==> src/rtl/smart_house_pkg.sv <==
// Shared constants and slot field layout for the appliance scheduler.
// A 35-bit config word packs five 7-bit slots: {en, mode, dur[4:0]}.
package smart_house_pkg;

  localparam int unsigned CFG_W   = 35;
  localparam int unsigned NUM_DEV = 5;
  localparam int unsigned SLOT_W  = 7;
  localparam int unsigned DUR_W   = 5;

  localparam int unsigned EN_BIT   = 6;
  localparam int unsigned MODE_BIT = 5;
  localparam int unsigned DUR_LSB  = 0;

  localparam logic MODE_STEADY = 1'b0;
  localparam logic MODE_TIMED  = 1'b1;

  // Member order matches EN_BIT / MODE_BIT / DUR_LSB.
  typedef struct packed {
    logic             en;
    logic             mode;
    logic [DUR_W-1:0] dur;
  } slot_cfg_t;

endpackage

==> src/rtl/dev_slot_timer.sv <==
// One appliance slot: latches its field on commit and owns the remaining-ticks
// counter that times out a timed-mode slot.
module dev_slot_timer
  import smart_house_pkg::*;
(
  input  logic      clk,
  input  logic      arst,
  input  logic      tick,
  input  logic      load,
  input  slot_cfg_t slot,
  output logic      on
);

  logic             r_en;
  logic             r_mode;
  logic [DUR_W-1:0] r_rem;
  logic             r_on;

  logic             w_en_d;
  logic             w_mode_d;
  logic [DUR_W-1:0] w_rem_d;
  logic             w_on_d;

  always_comb begin
    w_en_d   = r_en;
    w_mode_d = r_mode;
    w_rem_d  = r_rem;
    if (load) begin
      w_en_d   = slot.en;
      w_mode_d = slot.mode;
      w_rem_d  = slot.dur;
    end else if (tick && (r_rem != '0)) begin
      w_rem_d = r_rem - 1'b1;
    end
    // Output follows the next state so it changes on the commit/decrement edge.
    w_on_d = w_en_d && ((w_mode_d == MODE_STEADY) || (w_rem_d != '0));
  end

  always_ff @(posedge clk or negedge arst) begin
    if (!arst) begin
      r_en   <= 1'b0;
      r_mode <= 1'b0;
      r_rem  <= '0;
      r_on   <= 1'b0;
    end else begin
      r_en   <= w_en_d;
      r_mode <= w_mode_d;
      r_rem  <= w_rem_d;
      r_on   <= w_on_d;
    end
  end

  assign on = r_on;

endmodule

==> src/rtl/device_scheduler.sv <==
// Double-buffered appliance scheduler: captures config writes into a pending
// register and commits them atomically on the next prescaler tick.
module device_scheduler
  import smart_house_pkg::*;
#(
  parameter int unsigned TICK_DIV = 50
) (
  input  logic               clk,
  input  logic               arst,
  input  logic               write_en,
  input  logic [CFG_W-1:0]   configin,
  output logic [NUM_DEV-1:0] dev_on,
  output logic [CFG_W-1:0]   cfg_q,
  output logic               busy,
  output logic               applied
);

  localparam int unsigned PW = $clog2(TICK_DIV);

  logic [PW-1:0]    r_presc;
  logic [CFG_W-1:0] r_pend_cfg;
  logic             r_pend;
  logic [CFG_W-1:0] r_active;
  logic             r_applied;

  logic             w_tick;
  logic             w_commit;
  slot_cfg_t        w_slot [NUM_DEV];

  assign w_tick   = (r_presc == PW'(TICK_DIV - 1));
  // Only a word already pending before this edge may commit.
  assign w_commit = w_tick && r_pend;

  always_ff @(posedge clk or negedge arst) begin
    if (!arst) begin
      r_presc    <= '0;
      r_pend_cfg <= '0;
      r_pend     <= 1'b0;
      r_active   <= '0;
      r_applied  <= 1'b0;
    end else begin
      r_presc   <= w_tick ? '0 : r_presc + 1'b1;
      r_applied <= w_commit;
      if (w_commit) begin
        r_active <= r_pend_cfg;
      end
      if (write_en) begin
        r_pend_cfg <= configin;
        r_pend     <= 1'b1;
      end else if (w_commit) begin
        r_pend <= 1'b0;
      end
    end
  end

  for (genvar i = 0; i < NUM_DEV; i++) begin : g_slot
    assign w_slot[i] = slot_cfg_t'(r_pend_cfg[i*SLOT_W +: SLOT_W]);

    dev_slot_timer u_slot (
      .clk  (clk),
      .arst (arst),
      .tick (w_tick),
      .load (w_commit),
      .slot (w_slot[i]),
      .on   (dev_on[i])
    );
  end

  assign cfg_q   = r_active;
  assign busy    = r_pend;
  assign applied = r_applied;

endmodule

==> config.mk <==
export PLATFORM = ihp-sg13g2
export DESIGN_NAME = device_scheduler
export DESIGN_NICKNAME = d
export VERILOG_FILES = /design/src/rtl/smart_house_pkg.sv /design/src/rtl/dev_slot_timer.sv /design/src/rtl/device_scheduler.sv
export SDC_FILE = /design/constraint.sdc
export NUM_CORES = 1
export LEC_CHECK = 0
export BUFFER_PORTS_ARGS = -buffer_cell sg13g2_buf_2
export CAP_MARGIN = 30
export CORE_MARGIN = 24
export CORE_UTILIZATION = 40
export DETAILED_ROUTE_END_ITERATION = 7
export PLACE_DENSITY = 0.66
export SYNTH_ARGS = -nofsm -noshare
export SYNTH_HDL_FRONTEND = slang
export SYNTH_SLANG_ARGS = --single-unit
==> constraint.sdc <==
create_clock -name clk -period 1.4 [get_ports clk]
set_clock_uncertainty 0.05 [all_clocks]
set_input_delay 0.28 -clock clk [delete_from_list [all_inputs] [get_ports clk]]
set_output_delay 0.28 -clock clk [all_outputs]
set_load 0.005 [all_outputs]
==> results.ini, run 1 <==
[setup_path]
worst-path-max-fanout=3
worstSetupStartpointType=register
end_kind=register
setup.worst_path.start=r_presc[2]
worstPathArrival_ns=1.56
r2r_setup_slack_ns=0.04
cp.required_ns=1.61
rr_endpoint=g_slot[1].u_slot.on
worstReg2RegStart=r_presc[2]
crit_path_end=g_slot[1].u_slot.on
path_class=reg -> reg
worstRegToRegCells=8

[drt]
first_pass_iters=4
routed-wl-metal4_microns=308
drt_iter0_drc=158
avgRoutedWirePerCell_microns=28.5
vias=3852
vias_per_cell=6.23
post-route-drc-count=0
postRouteWirelength_microns=17600
postRouteAntennaNets=0
drt-metal2-wl_microns=9190
topRoutingLayerUsed=Metal5
route.metal3.wl_microns=8090

[clocking]
cts_tree=done
clk_pin_slew_ns=0.02
cts-root-buf=buf_8
clk_latency_ns=0.37
cts.sinks=118
htreeDepth=5
cts_buffers=49
clockBufferDepth=3

[logic_synthesis]
syn_avg_cell_area_sq_um=21.2
syn_inst=433
syn_area_sq_um=9180
synth_nets=471
ys_types=31
ys_seq_area_share_pct=63.0
yosys_warnings=1
synth-seq-cells=118

[cells_and_area]
final_cell_mix=dfrbpq_1, buf_2, buf_1
final_common_cell=dfrbpq_1
area_growth_pct=28.8
fin_nets=648
antenna_cells=0
final_cells=618
drive_above_1_share_pct=23.5
final_core_util_pct=53.0

[global_routing]
grt_pass1_vias=4151
track_usage_pct=6.06
grt-ovfl-total=0
grt_pass1_wl_microns=27400
antenna_found_initial=0
grt_max_degree=17

[power_and_ir_drop]
p_per_area_nw_per_um2=829
p_leak_nw=753
peakVddDrop_mv=8.31
totalPowerFinal_mw=9.80

[place]
dpl.hpwl_microns=13100
portBuffers=79
gp_congestion=0.514
post-place-cells=557

[run_status]
run_status=finished, violations left
violations=max-fanout violations

[flow_run]
maxCapViolCount=0

[min_path]
hold_depth=3
hold_class=in -> reg

[sta]
rsz0062_at_grt=true
fin_tns_setup_ns=0
period_needed_ns=1.36
tightest_slew_ns=0.266
timing.final.hold_violations=0
period_share_pct=96.9
max_freq_ghz=0.737
drv_slew=0
drv_fanout=1
holdWs_ns=0.0373
setup_viol=0
slew_headroom_pct=89.4

[floorplan]
start_util_pct=41.2
tap_cells=0
num_rows=39
pin_count=80
die_height_microns=200
fp.dieW_microns=200
core_area_sq_um=22300
dieArea_sq_um=39800

how the worst min path moves through the flow:
| stage | endpoint | start | slack (ns) |
|---|---|---|---|
| floorplan | g_slot[0].u_slot.r_en | g_slot[0].u_slot.r_en | 0.22 |
| global placement | cfg_q[32] | cfg_q[32] | 0.22 |
| detailed placement | g_slot[4].u_slot.r_en | g_slot[4].u_slot.r_en | 0.24 |
| CTS | r_pend_cfg[18] | configin[18] | 0.02 |
| global route | r_pend_cfg[1] | configin[1] | 0.01 |
| finish | r_pend_cfg[32] | configin[32] | 0.04 |
critical path, cell delays in order (launching register included):
cell      delay [ns]
dfrbpq_1        0.19
nor3_2          0.14
nand3_1         0.16
buf_1           0.10
buf_1           0.09
o21ai_1         0.13
nand4_1         0.14
or4_1           0.18
and2_1          0.08
synth_stat cells:
cell / n / share of area [%]
a21o_1: 3 / 0.42
a21oi_1: 9 / 0.89
a21oi_2: 1 / 0.16
a221oi_1: 3 / 0.47
a22oi_1: 24 / 2.8
and2_1: 7 / 0.69
and3_1: 1 / 0.14
and4_1: 2 / 0.32
buf_1: 14 / 1.1
buf_2: 8 / 0.79
buf_4: 1 / 0.16
buf_8: 2 / 0.51
dfrbpq_1: 118 / 63
inv_1: 22 / 1.3
inv_2: 1 / 0.079
mux2_1: 60 / 12
nand2_1: 30 / 2.4
nand2b_1: 2 / 0.20
nand3_1: 5 / 0.49
nand4_1: 5 / 0.59
nor2_1: 25 / 2.0
nor2b_1: 8 / 0.79
nor3_1: 10 / 0.99
nor3_2: 1 / 0.18
nor4_1: 12 / 1.4
nor4_2: 1 / 0.24
o21ai_1: 48 / 4.7
or2_1: 4 / 0.40
or3_1: 2 / 0.28
or4_1: 1 / 0.16
xnor2_1: 3 / 0.47
registers in the layout, summed over array words and instances, names as in the netlist:
signal / flops
applied: 1
g_slot.u_slot.on: 5
g_slot.u_slot.r_mode: 5
r_presc: 6
g_slot.u_slot.r_rem: 25
g_slot.u_slot.r_en: 5
cfg_q: 35
r_pend_cfg: 35
busy: 1
where the power goes:
part / internal [mW] / total [mW] / switching (mW)
clock network: 3.40 / 4.72 / 1.32
logic: 0.178 / 0.329 / 0.151
registers: 4.71 / 4.76 / 0.0481
total: 8.29 / 9.80 / 1.51
timing repair:
item	CTS	global route
resized for setup	0	7
hold buffers	0	0
setup buffers	0	2
setup endpoints to repair	0	5
per-stage QoR:
stage          cell area [sq um]  worst slack (ns)
4_1_cts                    11800            0.0118
3_3_place_gp               10200            0.0755
5_1_grt                    11800           -0.0329
3_5_place_dp               10200          -0.00273
2_1_floorplan               9180             0.138
6_report                   11800            0.0430
cell type report:
| class | instances | area, sq um |
|---|---|---|
| inverters | 23 | 127 |
| fillers | 1178 | 10500 |
| repair buffers | 151 | 1300 |
| clock inverters | 10 | 54.4 |
| flip-flops and latches | 118 | 5780 |
| clock buffers | 49 | 1500 |
| multi-input cells | 267 | 3060 |
layer usage:
layer	vias up	GRT usage (%)
Metal1	1999	-
Metal2	1775	14.3
Metal3	76	10.3
Metal4	2	0.0674
Metal5	-	0
cell families after synthesis:
logic type	Yosys count	synth area share, %
and+or+nand+nor	116	11.2
buffers and inverters	48	3.95
xor gates and xnor gates	3	0.474
DFF	118	63.0
muxes	60	11.9
AOI/OAI and AO/OA	88	9.52
(Power assumes the default switching activity.)
==> inputs of run 2 (changes only) <==
--- a/config.mk
+++ b/config.mk
@@ -5,6 +5,7 @@
 export SDC_FILE = /design/constraint.sdc
 export NUM_CORES = 1
 export LEC_CHECK = 0
+export ABC_AREA = 1
 export BUFFER_PORTS_ARGS = -buffer_cell sg13g2_buf_2
 export CAP_MARGIN = 30
 export CORE_MARGIN = 24
==> results.ini, run 2 <==
[place]
portBuffers=79  ; unchanged
place_ws_ns=0.00624  ; +0.00897 ns
gp_congestion=0.491  ; -4.5%
dpl.hpwl_microns=13100  ; +0.40%
placed_area_sq_um=10200  ; +0.23%

[clocking]
clk_pin_slew_ns=0.02  ; about the same
holdBufCountCts=0  ; unchanged
cts-root-buf=buf_8
cts_buffers=49  ; unchanged
clockBufferDepth=3  ; unchanged
cts.sinks=118  ; unchanged
clk_latency_ns=0.37  ; about the same
cts_tree=done
htreeDepth=5  ; unchanged

[global_routing]
grt_util_metal4_pct=0  ; -0.067 points
grt-ovfl-total=0  ; unchanged
track_usage_pct=6.09  ; +0.030 points
grt_pass1_wl_microns=27400  ; +0.11%
use_metal2_pct=15.8  ; +1.6 points
grt_pass1_vias=4149  ; -0.048%
antenna_found_initial=0  ; unchanged
top_usage_layer=Metal2
grt_util_metal3_pct=9.25  ; -1.0 points
grt_max_degree=17  ; unchanged

[logic_synthesis]
synth_nets=548  ; +16%
synth-seq-cells=118  ; unchanged
synth_area_leaders=dfrbpq_1, nand2_1, mux2_1, o21ai_1, inv_1
ys_types=26  ; -16%
synthTopCellsByCount=dfrbpq_1, nand2_1, inv_1
syn_avg_cell_area_sq_um=18.2  ; -14%
ys_seq_area_share_pct=62.3  ; -0.68 points
yosysMostFrequentCell=dfrbpq_1
synth_ff_type=dfrbpq_1
yosys_warnings=1  ; unchanged
synth_area_leader_cell=dfrbpq_1
syn_inst=510  ; +18%
synth_top_area_share_pct=62.3  ; -0.68 points
syn_area_sq_um=9280  ; +1.1%

[sta]
drv_fanout=1  ; unchanged
setup_viol=0  ; unchanged
period_needed_ns=1.40  ; +0.0393 ns
fin_tns_setup_ns=0  ; unchanged
tightest_slew_ns=0.266  ; -0.000679 ns
slew_headroom_pct=89.4  ; about the same
timing.final.hold_violations=0  ; unchanged
max_freq_ghz=0.716  ; -2.8%
fin_ws_ns=0.00372  ; -0.0393 ns
period_share_pct=99.7  ; +2.8 points
rsz0062_at_grt=true
drv_slew=0  ; unchanged
holdWs_ns=0.0300  ; -0.00732 ns

[setup_path]
critical-path-top-delay-family=simple AND/OR/NAND/NOR gates
critical_path.max_stage_delay_ns=0.19  ; about the same
cp.required_ns=1.59  ; -0.02 ns
crit_chain=inv_4 -> nor2_2 -> nand3b_1 -> nor2_2 -> buf_8 -> buf_1 -> nor2_1 -> inv_1 -> nor2_1 -> nor2b_1 -> nand2_1 -> nor2_1 -> nand2_1 -> nor2_2 -> nor2b_1
path_buf_inv=4  ; +2
worstReg2RegStart=r_presc[5]
path_class=reg -> reg
setup.worst_path.start=r_presc[5]
worst_path_max_delay_cell=dfrbpq_2
worstSetupStartpointType=register
worstPathArrival_ns=1.59  ; +0.03 ns
worst-path-max-fanout=4  ; +1
end_kind=register

[min_path]
hp-start=configin[3]
hold_class=in -> reg

[floorplan]
tap_cells=0  ; unchanged
start_util_pct=41.4  ; +0.19 points
num_rows=39  ; unchanged
core_area_sq_um=22400  ; +0.63%
pin_count=80  ; unchanged
fp.dieW_microns=200  ; +0.41%
dieArea_sq_um=40100  ; +0.82%
die_height_microns=200  ; +0.41%

[flow_run]
maxCapViolCount=0  ; unchanged

[cells_and_area]
final_cell_mix=dfrbpq_1, inv_1, buf_2
area_growth_pct=29.6
drive_above_1_share_pct=24.8  ; +1.3 points
antenna_cells=0  ; unchanged
final_common_cell=dfrbpq_1
fin_nets=732  ; +13%
postLayoutCellArea_sq_um=12000  ; +1.7%
nFillCells=1247  ; +5.9%

[power_and_ir_drop]
p_leak_nw=739  ; -1.8%
p_per_area_nw_per_um2=817  ; -1.5%
peakVddDrop_mv=10.6  ; +28%

[run_status]
run_status=finished, violations left
violations=max-fanout violations

[drt]
avgRoutedWirePerCell_microns=25.2  ; -12%
drt_iter0_drc=188  ; +19%
first_pass_iters=4  ; unchanged
postRouteAntennaNets=0  ; unchanged
post-route-drc-count=0  ; unchanged
vias_per_cell=5.60  ; -10%
vias=3931  ; +2.1%
postRouteWirelength_microns=17700  ; +0.48%

-- run 2: cell count changes after synthesis, moves of 5 or more --
cell / previous run / this run
a21o_1: 3 / 9
nor2_1: 25 / 39
nand2_1: 30 / 86
mux2_1: 60 / 27
nor4_1: 12 / 0
and2_1: 7 / 1
nand2_2: 0 / 6
buf_2: 8 / 3
nand3_1: 5 / 18
inv_1: 22 / 78
a22oi_1: 24 / 3
-- run 2: cells by family (layout without fill, tap and decap cells) --
kind of cell	after synthesis	in the layout	share of synthesized area [%]
xor+xnor	6	6	0.938
flops	118	118	62.3
simple gates	182	182	15.8
buf+inv	104	296	8.15
compound gates	73	73	7.55
mux	27	27	5.28
-- run 2: path summary, 6_finish.rpt --
| path | endpoint | slack [ns] | depth (start not counted) |
|---|---|---|---|
| worst min register to register | cfg_q[30] | 0.24 | 2 |
| worst max register to register | g_slot[4].u_slot.on | 0.004 | 15 |
| max in group asynchronous | r_pend_cfg[26] | 0.73 | 3 |
| worst max-delay path | g_slot[4].u_slot.on | 0.004 | 15 |
| worst min-delay path | r_pend_cfg[3] | 0.03 | 3 |
| min in group asynchronous | r_pend_cfg[8] | 0.10 | 1 |
-- run 2: repair_timing --
| item | 4_1_cts | 5_1_grt |
|---|---|---|
| gates resized for setup | 17 | 13 |
| cloned | 0 | 0 |
| pin swaps | 6 | 12 |
| setup buffers | 6 | 7 |
| setup endpoints to repair | 2 | 5 |
-- run 2: layout make-up --
class | instances | area, sq um | area share, %
clock inverters | 10 | 54.4 | 0.453
inverters | 80 | 446 | 3.71
flip-flops and latches | 118 | 5790 | 48.1
multi-input cells | 288 | 2780 | 23.1
clock buffers | 49 | 1500 | 12.5
repair buffers | 157 | 1460 | 12.1
-- run 2: through the flow --
| step | std cells | util, % | power, mW |
|---|---|---|---|
| final | 702 | 53.6 | 9.82 |
| after global routing | 702 | 53.6 | 10.1 |
| after CTS | 696 | 53.1 | 9.86 |
| after detailed placement | 631 | 45.7 | 5.11 |
| after global placement | 631 | 45.7 | 5.10 |
| after floorplan | 510 | - | 4.95 |
-- run 2: worst register-to-register path, delay by kind of cell, from the launching register on --
kind | cells | stage delay [ns]
buffers and inverters | 4 | 0.26
flip-flops | 1 | 0.19
AND/OR/NAND/NOR | 11 | 0.78
-- run 2: routing by layer --
| layer | part of all wire, % | routed length, microns |
|---|---|---|
| Metal2 | 56 | 9910 |
| Metal3 | 42 | 7430 |
| Metal4 | 1.9 | 339 |
| Metal5 | 0 | 0 |
-- run 2: where the power goes --
group          internal (mW)  switching (mW)
Clock                   3.40            1.33
Combinational          0.162           0.187
Sequential              4.71          0.0319
Total                   8.27            1.55
==> inputs of run 3 (changes only) <==
--- a/config.mk
+++ b/config.mk
@@ -11,7 +11,7 @@
 export CORE_MARGIN = 24
 export CORE_UTILIZATION = 40
 export DETAILED_ROUTE_END_ITERATION = 7
-export PLACE_DENSITY = 0.66
+export PLACE_DENSITY = 0.64
 export SYNTH_ARGS = -nofsm -noshare
 export SYNTH_HDL_FRONTEND = slang
 export SYNTH_SLANG_ARGS = --single-unit
==> constraint.sdc (replaced) <==
create_clock -name clk -period 1.3 [get_ports clk]
set_clock_uncertainty 0.05 [all_clocks]
set_input_delay 0.26 -clock clk [delete_from_list [all_inputs] [get_ports clk]]
set_output_delay 0.26 -clock clk [all_outputs]
set_load 0.005 [all_outputs]
==> results.ini, run 3 (synthesized netlist as in run 2, its figures left out) <==
[setup_path]
path_buf_inv=3  ; -1
end_kind=register
worstPathArrival_ns=1.56  ; -0.03 ns
cpMostUsedCell=nor2_2
critical_path.max_stage_delay_ns=0.19  ; about the same
r2r_setup_slack_ns=-0.06  ; -0.06 ns
critical-path-top-delay-family=simple AND/OR/NAND/NOR gates
rr_endpoint=g_slot[1].u_slot.on
worstRegToRegCells=13  ; -2
crit_path_end=g_slot[1].u_slot.on
crit_chain=inv_4 -> nor2_2 -> nand3b_1 -> nor2_2 -> buf_8 -> buf_2 -> nand2_2 -> o21ai_1 -> nand2b_1 -> nor2_2 -> nand2_2 -> nor3_2 -> nor2b_1
worstSetupStartpointType=register
cp.required_ns=1.50  ; -0.09 ns
path_depth=13  ; -2
worst_path_max_delay_cell=dfrbpq_2
path_class=reg -> reg
setup.worst_path.start=r_presc[5]
worstReg2RegStart=r_presc[5]
worst-path-max-fanout=7  ; +3

[run_status]
violations=max-fanout violations, negative setup slack
run_status=finished, violations left

[cells_and_area]
fin_nets=773  ; +5.6%
final_common_cell=dfrbpq_1
nFillCells=1178  ; -5.5%
final_core_util_pct=56.3  ; +2.7 points
final_cells=743  ; +5.8%
final_cell_mix=dfrbpq_1, buf_2, inv_1
antenna_cells=0  ; unchanged
postLayoutCellArea_sq_um=12600  ; +5.0%
area_growth_pct=36.0
drive_above_1_share_pct=28.3  ; +3.5 points

[place]
placed_area_sq_um=10600  ; +3.6%
dpl.hpwl_microns=13700  ; +4.2%
portBuffers=79  ; unchanged
gp_congestion=0.488  ; -0.67%
post-place-cells=670  ; +6.2%

[clocking]
cts.sinks=118  ; unchanged
htreeDepth=5  ; unchanged
cts_buffers=49  ; unchanged
clk_pin_slew_ns=0.02  ; about the same
clk_latency_ns=0.36  ; about the same
cts_tree=done
clockBufferDepth=3  ; unchanged
cts-root-buf=buf_8

[drt]
avgRoutedWirePerCell_microns=24.5  ; -2.8%
vias_per_cell=5.42  ; -3.2%
first_pass_iters=4  ; unchanged
postRouteWirelength_microns=18200  ; +2.8%
drt_iter0_drc=159  ; -15%
post-route-drc-count=0  ; unchanged
postRouteAntennaNets=0  ; unchanged
vias=4029  ; +2.5%

[floorplan]
pin_count=80  ; unchanged
tap_cells=0  ; unchanged
die_height_microns=200  ; unchanged
core_area_sq_um=22400  ; unchanged
fp.dieW_microns=200  ; unchanged
dieArea_sq_um=40100  ; unchanged
start_util_pct=41.4  ; unchanged
num_rows=39  ; unchanged

[sta]
rsz0062_at_grt=true
drv_slew=0  ; unchanged
period_needed_ns=1.36  ; -0.0386 ns
setup_viol=5  ; +5
tightest_slew_ns=0.239  ; -0.0268 ns
drv_fanout=1  ; unchanged
fin_ws_ns=-0.0576  ; -0.0614 ns
slew_headroom_pct=90.5  ; +1.1 points
max_freq_ghz=0.737  ; +2.8%
period_share_pct=104  ; +4.7 points
timing.final.hold_violations=0  ; unchanged

[min_path]
hold_class=in -> reg

[power_and_ir_drop]
p_per_area_nw_per_um2=840  ; +2.8%
p_leak_nw=721  ; -2.4%
peakVddDrop_mv=5.39  ; -49%

[global_routing]
grt_max_degree=17  ; unchanged
track_usage_pct=6.15  ; +0.061 points
grt_pass1_vias=4283  ; +3.2%
antenna_found_initial=0  ; unchanged
grt-ovfl-total=0  ; unchanged
grt_pass1_wl_microns=28100  ; +2.4%

[flow_run]
maxCapViolCount=0  ; unchanged

## run 3: final cells by class
class,count,area [sq um],area share [%]
Clock buffer,49,1500,11.9
Inverter,80,448,3.55
Clock inverter,10,54.4,0.431
Sequential cell,118,5780,45.8
Multi-Input combinational cell,288,2870,22.8
Timing Repair Buffer,198,1960,15.5
## run 3: what timing repair did
item,4_1_cts,5_1_grt
gates cloned,0,0
gates resized for setup,24,36
setup buffers,6,8
pin swaps,5,19
endpoints found under the setup margin,10,20
hold buffers,0,1
endpoints found under the hold margin,0,1
## run 3: layer usage
metal,global-route usage [%],wire length [microns],vias to the layer above
Metal5,0,0,-
Metal4,0,320,0
Metal3,9.16,7260,55
Metal2,16.2,10600,1797
Metal1,-,-,2177
## run 3: worst min-delay path by stage
stage                          end  slack (ns)    startpoint  depth (start not counted)
finish              r_pend_cfg[17]        0.02  configin[17]                          3
global route        r_pend_cfg[16]      0.0004  configin[16]                          3
floorplan               r_presc[0]        0.21    r_presc[0]                          1
global placement         cfg_q[17]        0.23     cfg_q[17]                          2
detailed placement       cfg_q[30]        0.23     cfg_q[30]                          2
CTS                 r_pend_cfg[17]      0.0001  configin[17]                          3
## run 3: power breakdown
part / switching, mW / total (mW) / internal (mW)
sequential: 0.0335 / 5.11 / 5.07
combinational: 0.219 / 0.428 / 0.209
clock: 1.41 / 5.07 / 3.66
total: 1.66 / 10.6 / 8.94
## run 3: metrics by stage
step | setup slack [ns] | hold slack [ns] | setup TNS [ns] | total power [mW]
detailed placement | -0.130 | 0.228 | -0.470 | 5.54
CTS | -0.0278 | 0.000122 | -0.105 | 10.6
global placement | -0.0955 | 0.230 | -0.188 | 5.52
global route | -0.167 | 0.000396 | -0.797 | 10.9
floorplan | 0.0955 | 0.210 | 0 | 5.33
finish | -0.0576 | 0.0162 | -0.193 | 10.6
## run 3: worst register-to-register path: cells and delay by family, from the launching register on
| family | cells | stage delay, ns |
|---|---|---|
| AO/OA/AOI/OAI | 1 | 0.06 |
| flip-flops | 1 | 0.19 |
| buffers and inverters | 3 | 0.24 |
| AND/OR/NAND/NOR | 9 | 0.70 |
